### config.mk
export PLATFORM = ihp-sg13g2
export DESIGN_NAME = instr_fetch_unit
export DESIGN_NICKNAME = d
export VERILOG_FILES = /design/src/rtl/instr_fetch_unit.sv
export SDC_FILE = /design/constraint.sdc
export NUM_CORES = 1
export LEC_CHECK = 0
export ABC_AREA = 1
export BUFFER_PORTS_ARGS = -buffer_cell sg13g2_buf_2
export CELL_PAD_IN_SITES_DETAIL_PLACEMENT = 2
export CELL_PAD_IN_SITES_GLOBAL_PLACEMENT = 2
export CORE_UTILIZATION = 35
export DETAILED_ROUTE_END_ITERATION = 12
export PLACE_DENSITY = 0.87
export SLEW_MARGIN = 20
export SYNTH_ARGS = -nofsm -noshare
export SYNTH_HDL_FRONTEND = slang
export SYNTH_SLANG_ARGS = --single-unit
### constraint.sdc
create_clock -name clk -period 1.5 [get_ports clk]
set_input_delay 0.225 -clock clk [delete_from_list [all_inputs] [get_ports clk]]
set_output_delay 0.225 -clock clk [all_outputs]
set_load 0.01 [all_outputs]
### src/rtl/instr_fetch_unit.sv
// Instruction fetch stage: reads four little-endian bytes per word from the toggle-triggered
// byte rom and presents the assembled word with its PC over a valid/ready handshake.
module instr_fetch_unit #(
  parameter logic [31:0] RESET_PC = 32'h0000_0000,
  parameter int unsigned ROM_WAIT = 2
) (
  input  logic        clk,
  input  logic        rst_n,
  input  logic        fetch_en,
  output logic [31:0] rom_addr,
  output logic        rom_trigger,
  input  logic [7:0]  rom_data,
  output logic [31:0] instr,
  output logic [31:0] instr_pc,
  output logic        instr_valid,
  input  logic        instr_ready,
  input  logic        branch_en,
  input  logic [31:0] branch_target
);

  typedef enum logic [2:0] {IDLE, ADDR, TRIG, WAIT, HOLD} state_t;

  localparam int unsigned     WW        = (ROM_WAIT > 1) ? $clog2(ROM_WAIT) : 1;
  localparam logic [WW-1:0]   WAIT_LOAD = WW'(ROM_WAIT - 1);

  state_t        state;
  logic [31:0]   pc;
  logic [1:0]    byte_idx;
  logic [WW-1:0] wait_cnt;

  always_ff @(posedge clk or negedge rst_n) begin
    if (!rst_n) begin
      state       <= IDLE;
      pc          <= RESET_PC & ~32'h3;
      byte_idx    <= '0;
      wait_cnt    <= '0;
      rom_addr    <= '0;
      rom_trigger <= 1'b0;
      instr       <= '0;
      instr_pc    <= '0;
      instr_valid <= 1'b0;
    end else if (branch_en) begin
      // Redirect wins over everything; a toggle already issued is left alone and its byte ignored.
      pc          <= branch_target & ~32'h3;
      byte_idx    <= '0;
      instr_valid <= 1'b0;
      state       <= ADDR;
    end else begin
      case (state)
        IDLE: begin
          if (fetch_en) begin
            byte_idx <= '0;
            state    <= ADDR;
          end
        end
        ADDR: begin
          rom_addr <= pc + {30'b0, byte_idx};
          state    <= TRIG;
        end
        TRIG: begin
          rom_trigger <= ~rom_trigger;
          wait_cnt    <= WAIT_LOAD;
          state       <= WAIT;
        end
        WAIT: begin
          if (wait_cnt == '0) begin
            instr[{byte_idx, 3'b000} +: 8] <= rom_data;
            if (byte_idx == 2'd3) begin
              instr_valid <= 1'b1;
              instr_pc    <= pc;
              state       <= HOLD;
            end else begin
              byte_idx <= byte_idx + 2'd1;
              state    <= ADDR;
            end
          end else begin
            wait_cnt <= wait_cnt - 1'b1;
          end
        end
        HOLD: begin
          if (instr_valid && instr_ready) begin
            instr_valid <= 1'b0;
            pc          <= pc + 32'd4;
            byte_idx    <= '0;
            state       <= fetch_en ? ADDR : IDLE;
          end
        end
        default: state <= IDLE;
      endcase
    end
  end

endmodule

==> flow_summary_export.csv <==
group,metric,value,unit
yosys,synthXorXnorAreaFrac,0.661,%
routing,drc_errors,0,
die,fp.dieArea,45000,µm²
die,ioPinCount,143,
sta,maxSlewHeadroom,89.7,%
cells_and_area,antennaDiodeCount,0,
grt,overflow,0,
run_status,violations,"fanout limit",
die,start_util,35.7,%
clock_network,ctsRootBufferMaster,"buf_8",
cells_and_area,area_growth,28.8,%
die,core_region_area,30700,µm²
cells_and_area,final_common_cell,"nand2_1",
sta,drv_slew,0,
worst_setup_path,rr_endpoint,"instr[21]$_DFFE_PN0P_",
sta,final-setup-viol-count,0,
sta,finalCritPeriodShare,95.1,%
sta,min_period,1430,ps
clock_network,cts_buffers,49,
routing,drt-initial-drc-count,214,
yosys,yosys.area_share.simple,18.6,%
grt,grt_pass1_vias,6074,
clock_network,cts_buffer_depth,3,
worst_setup_path,worstPathMaxFanout,8,
yosys,synth_area,11000,µm²
job,max-cap-violations,0,
worst_setup_path,crit_start,"state[1]$_DFFE_PN0P_",
sta,skew,9.50,ps
cells_and_area,final_nets,962,
worst_setup_path,critPathArrivalTime,1650,ps
placement,place_hpwl,21.9,mm
yosys,muxShareOfSynthArea,0,%
yosys,synth_comb_area_leader,"simple AND/OR/NAND/NOR gates",
worst_setup_path,start_kind,"flop",
worst_setup_path,critPathCaptureType,"flop",
cells_and_area,drive_gt1_share,23.9,%
power_and_ir_drop,p_leak,1110,nW
worst_setup_path,cp.required,1720,ps
grt,gr-usage-all-layers,8.91,%
grt,grt_max_degree,17,
routing,vias_per_cell,5.97,
yosys,synth_area_leaders,"dfrbpq_1 (59%), nand2_1 (11%), o21ai_1 (9.9%)",
yosys,yosysWarnings,1,
worst_setup_path,r2r_start,"state[1]$_DFFE_PN0P_",
clock_network,cts_sinks,132,
yosys,ys_ff_latch,132,
placement,portBuffers,138,
sta,hold-worst-slack,52.9,ps
yosys,synth.avg_cell_area,16.3,µm²
clock_network,cts_tree,"done",
routing,wirelength,30.1,mm
cells_and_area,final_cell_mix,"nand2_1 (162), buf_2 (144), dfrbpq_1 (131)",
die,nWellTaps,0,
die,die_y,212,µm
yosys,synth_cell_type_count,27,
cells_and_area,post-route-util,46.0,%
clock_network,path_clk_slew,20,ps
sta,drv_fanout,1,
routing,vias,5489,
power_and_ir_drop,power.density,1080,nW/µm²
yosys,yosysTopAreaCellShare,58.9,%
power_and_ir_drop,total_power,15.3,mW
grt,grt_antenna_before_repair,0,
cells_and_area,num-fill-cells,2022,
grt,grt_pass1_wl,45.5,mm
sta,fmax,0.701,GHz
yosys,synth_compound_area_share,14.3,%
routing,firstDrtPassIters,4,
yosys,yosysSeqAreaShare,58.9,%
hold_path,hold_path_class,"in -> reg",
sta,worst_slew_pin_slew,258,ps
run_status,status,"finished with violations",
yosys,netlist_instances,673,
worst_setup_path,crit_type,"reg -> reg",
routing,routedWlPerCell,32.8,µm
sta,final-hold-violation-count,0,
die,fp.dieW,212,µm
clock_network,clk_latency,370,ps
clock_network,h-tree-depth,5,
worst_setup_path,ff2ff_path_depth,8,
worst_setup_path,r2r_slack,70,ps
placement,gp_congestion,0.542,
die,rows,46,
yosys,yosysTopAreaCell,"dfrbpq_1",
power_and_ir_drop,vdd_drop_max,19100,µV
worst_setup_path,crit_end,"instr[21]$_DFFE_PN0P_",
yosys,ys.flop_type,"dfrbpq_1",
sta,tns,0,ps
routing,postRouteAntennaNets,0,
==> flip-flops by register name, summed over array words and instances (netlist names) <==
register,cells
instr,32
rom_addr,32
instr_pc,30
pc,30
state,3
byte_idx,2
instr_valid,1
rom_trigger,1
wait_cnt,1
==> worst min-delay path by stage <==
stage	cells after the start	endpoint	slack, ps	startpoint
after CTS	3	pc[8]$_DFFE_PN0P_	40	branch_target[8]
final	3	pc[8]$_DFFE_PN0P_	50	branch_target[8]
after global routing	3	pc[2]$_DFFE_PN0P_	40	branch_target[2]
after floorplan	2	pc[27]$_DFFE_PN0P_	280	pc[27]$_DFFE_PN0P_
after global placement	1	rom_trigger$_DFFE_PN0P_	280	rom_trigger$_DFFE_PN0P_
after detailed placement	1	rom_trigger$_DFFE_PN0P_	280	rom_trigger$_DFFE_PN0P_
==> synth_stat cells (5+ instances only) <==
cell type	count
a21oi_1	23
a22oi_1	16
buf_1	22
buf_4	5
buf_8	6
dfrbpq_1	132
inv_1	73
nand2_1	163
nand2_2	6
nand2b_1	11
nand3_1	21
nand4_1	9
nor2_1	26
nor3_1	12
o21ai_1	120
xnor2_1	5
==> where the power goes <==
part           internal (mW)  total (mW)  switching, mW
Clock                   3.17        4.52           1.35
Combinational           1.31        3.37           2.06
Sequential              6.80        7.44          0.639
==> metal layers <==
metal,wire [µm],track usage [%],part of all wire [%],up-vias
Metal5,0,0,0,-
Metal4,566,0,1.9,0
Metal3,13200,14.0,44,76
Metal2,16400,22.6,54,2602
Metal1,-,-,-,2811
==> worst max-delay path: stages, from the launching register on <==
cell and delay (ps):
dfrbpq_2 200, inv_2 40, nor2_2 90, nand2_2 90, nor2_2 100, buf_1 160
nand4_1 230, buf_1 220, o21ai_1 160
==> timing repair <==
| action | CTS | global route |
|---|---|---|
| setup endpoints to repair | 4 | 27 |
| setup buffers | 0 | 7 |
| cloned | 0 | 0 |
| pin swaps | 0 | 5 |
| gates resized for setup | 1 | 5 |
| hold buffers | 0 | 0 |
==> cell type report <==
cell class / count / area, µm² / share of cell area [%]
clock inverter: 4 / 21.8 / 0.154
multi-input combinational: 428 / 3690 / 26.1
inverter: 75 / 412 / 2.91
tie: 2 / 14.5 / 0.103
timing repair buffer: 229 / 2020 / 14.3
sequential: 132 / 6470 / 45.8
clock buffer: 49 / 1500 / 10.6
==> through the flow <==
| step | instances | setup WS [ps] | cell area [µm²] |
|---|---|---|---|
| 6_report | 919 | 73.0 | 14100 |
| 3_3_place_gp | 859 | 78.1 | 12500 |
| 2_1_floorplan | 674 | 337 | 11000 |
| 5_1_grt | 919 | -1.53 | 14100 |
| 4_1_cts | 912 | 51.8 | 14100 |
| 3_5_place_dp | 859 | 4.10 | 12500 |
==> cell families (layout without fill, tap and decap cells) <==
family                 count (synthesis)  count (layout)
AO/OA/AOI/OAI                        166             166
XOR/XNOR                               5               5
buffers and inverters                112             357
flip-flops                           132             132
other                                  1               2
AND/OR/NAND/NOR                      257             257
(Power assumes the default switching activity.)
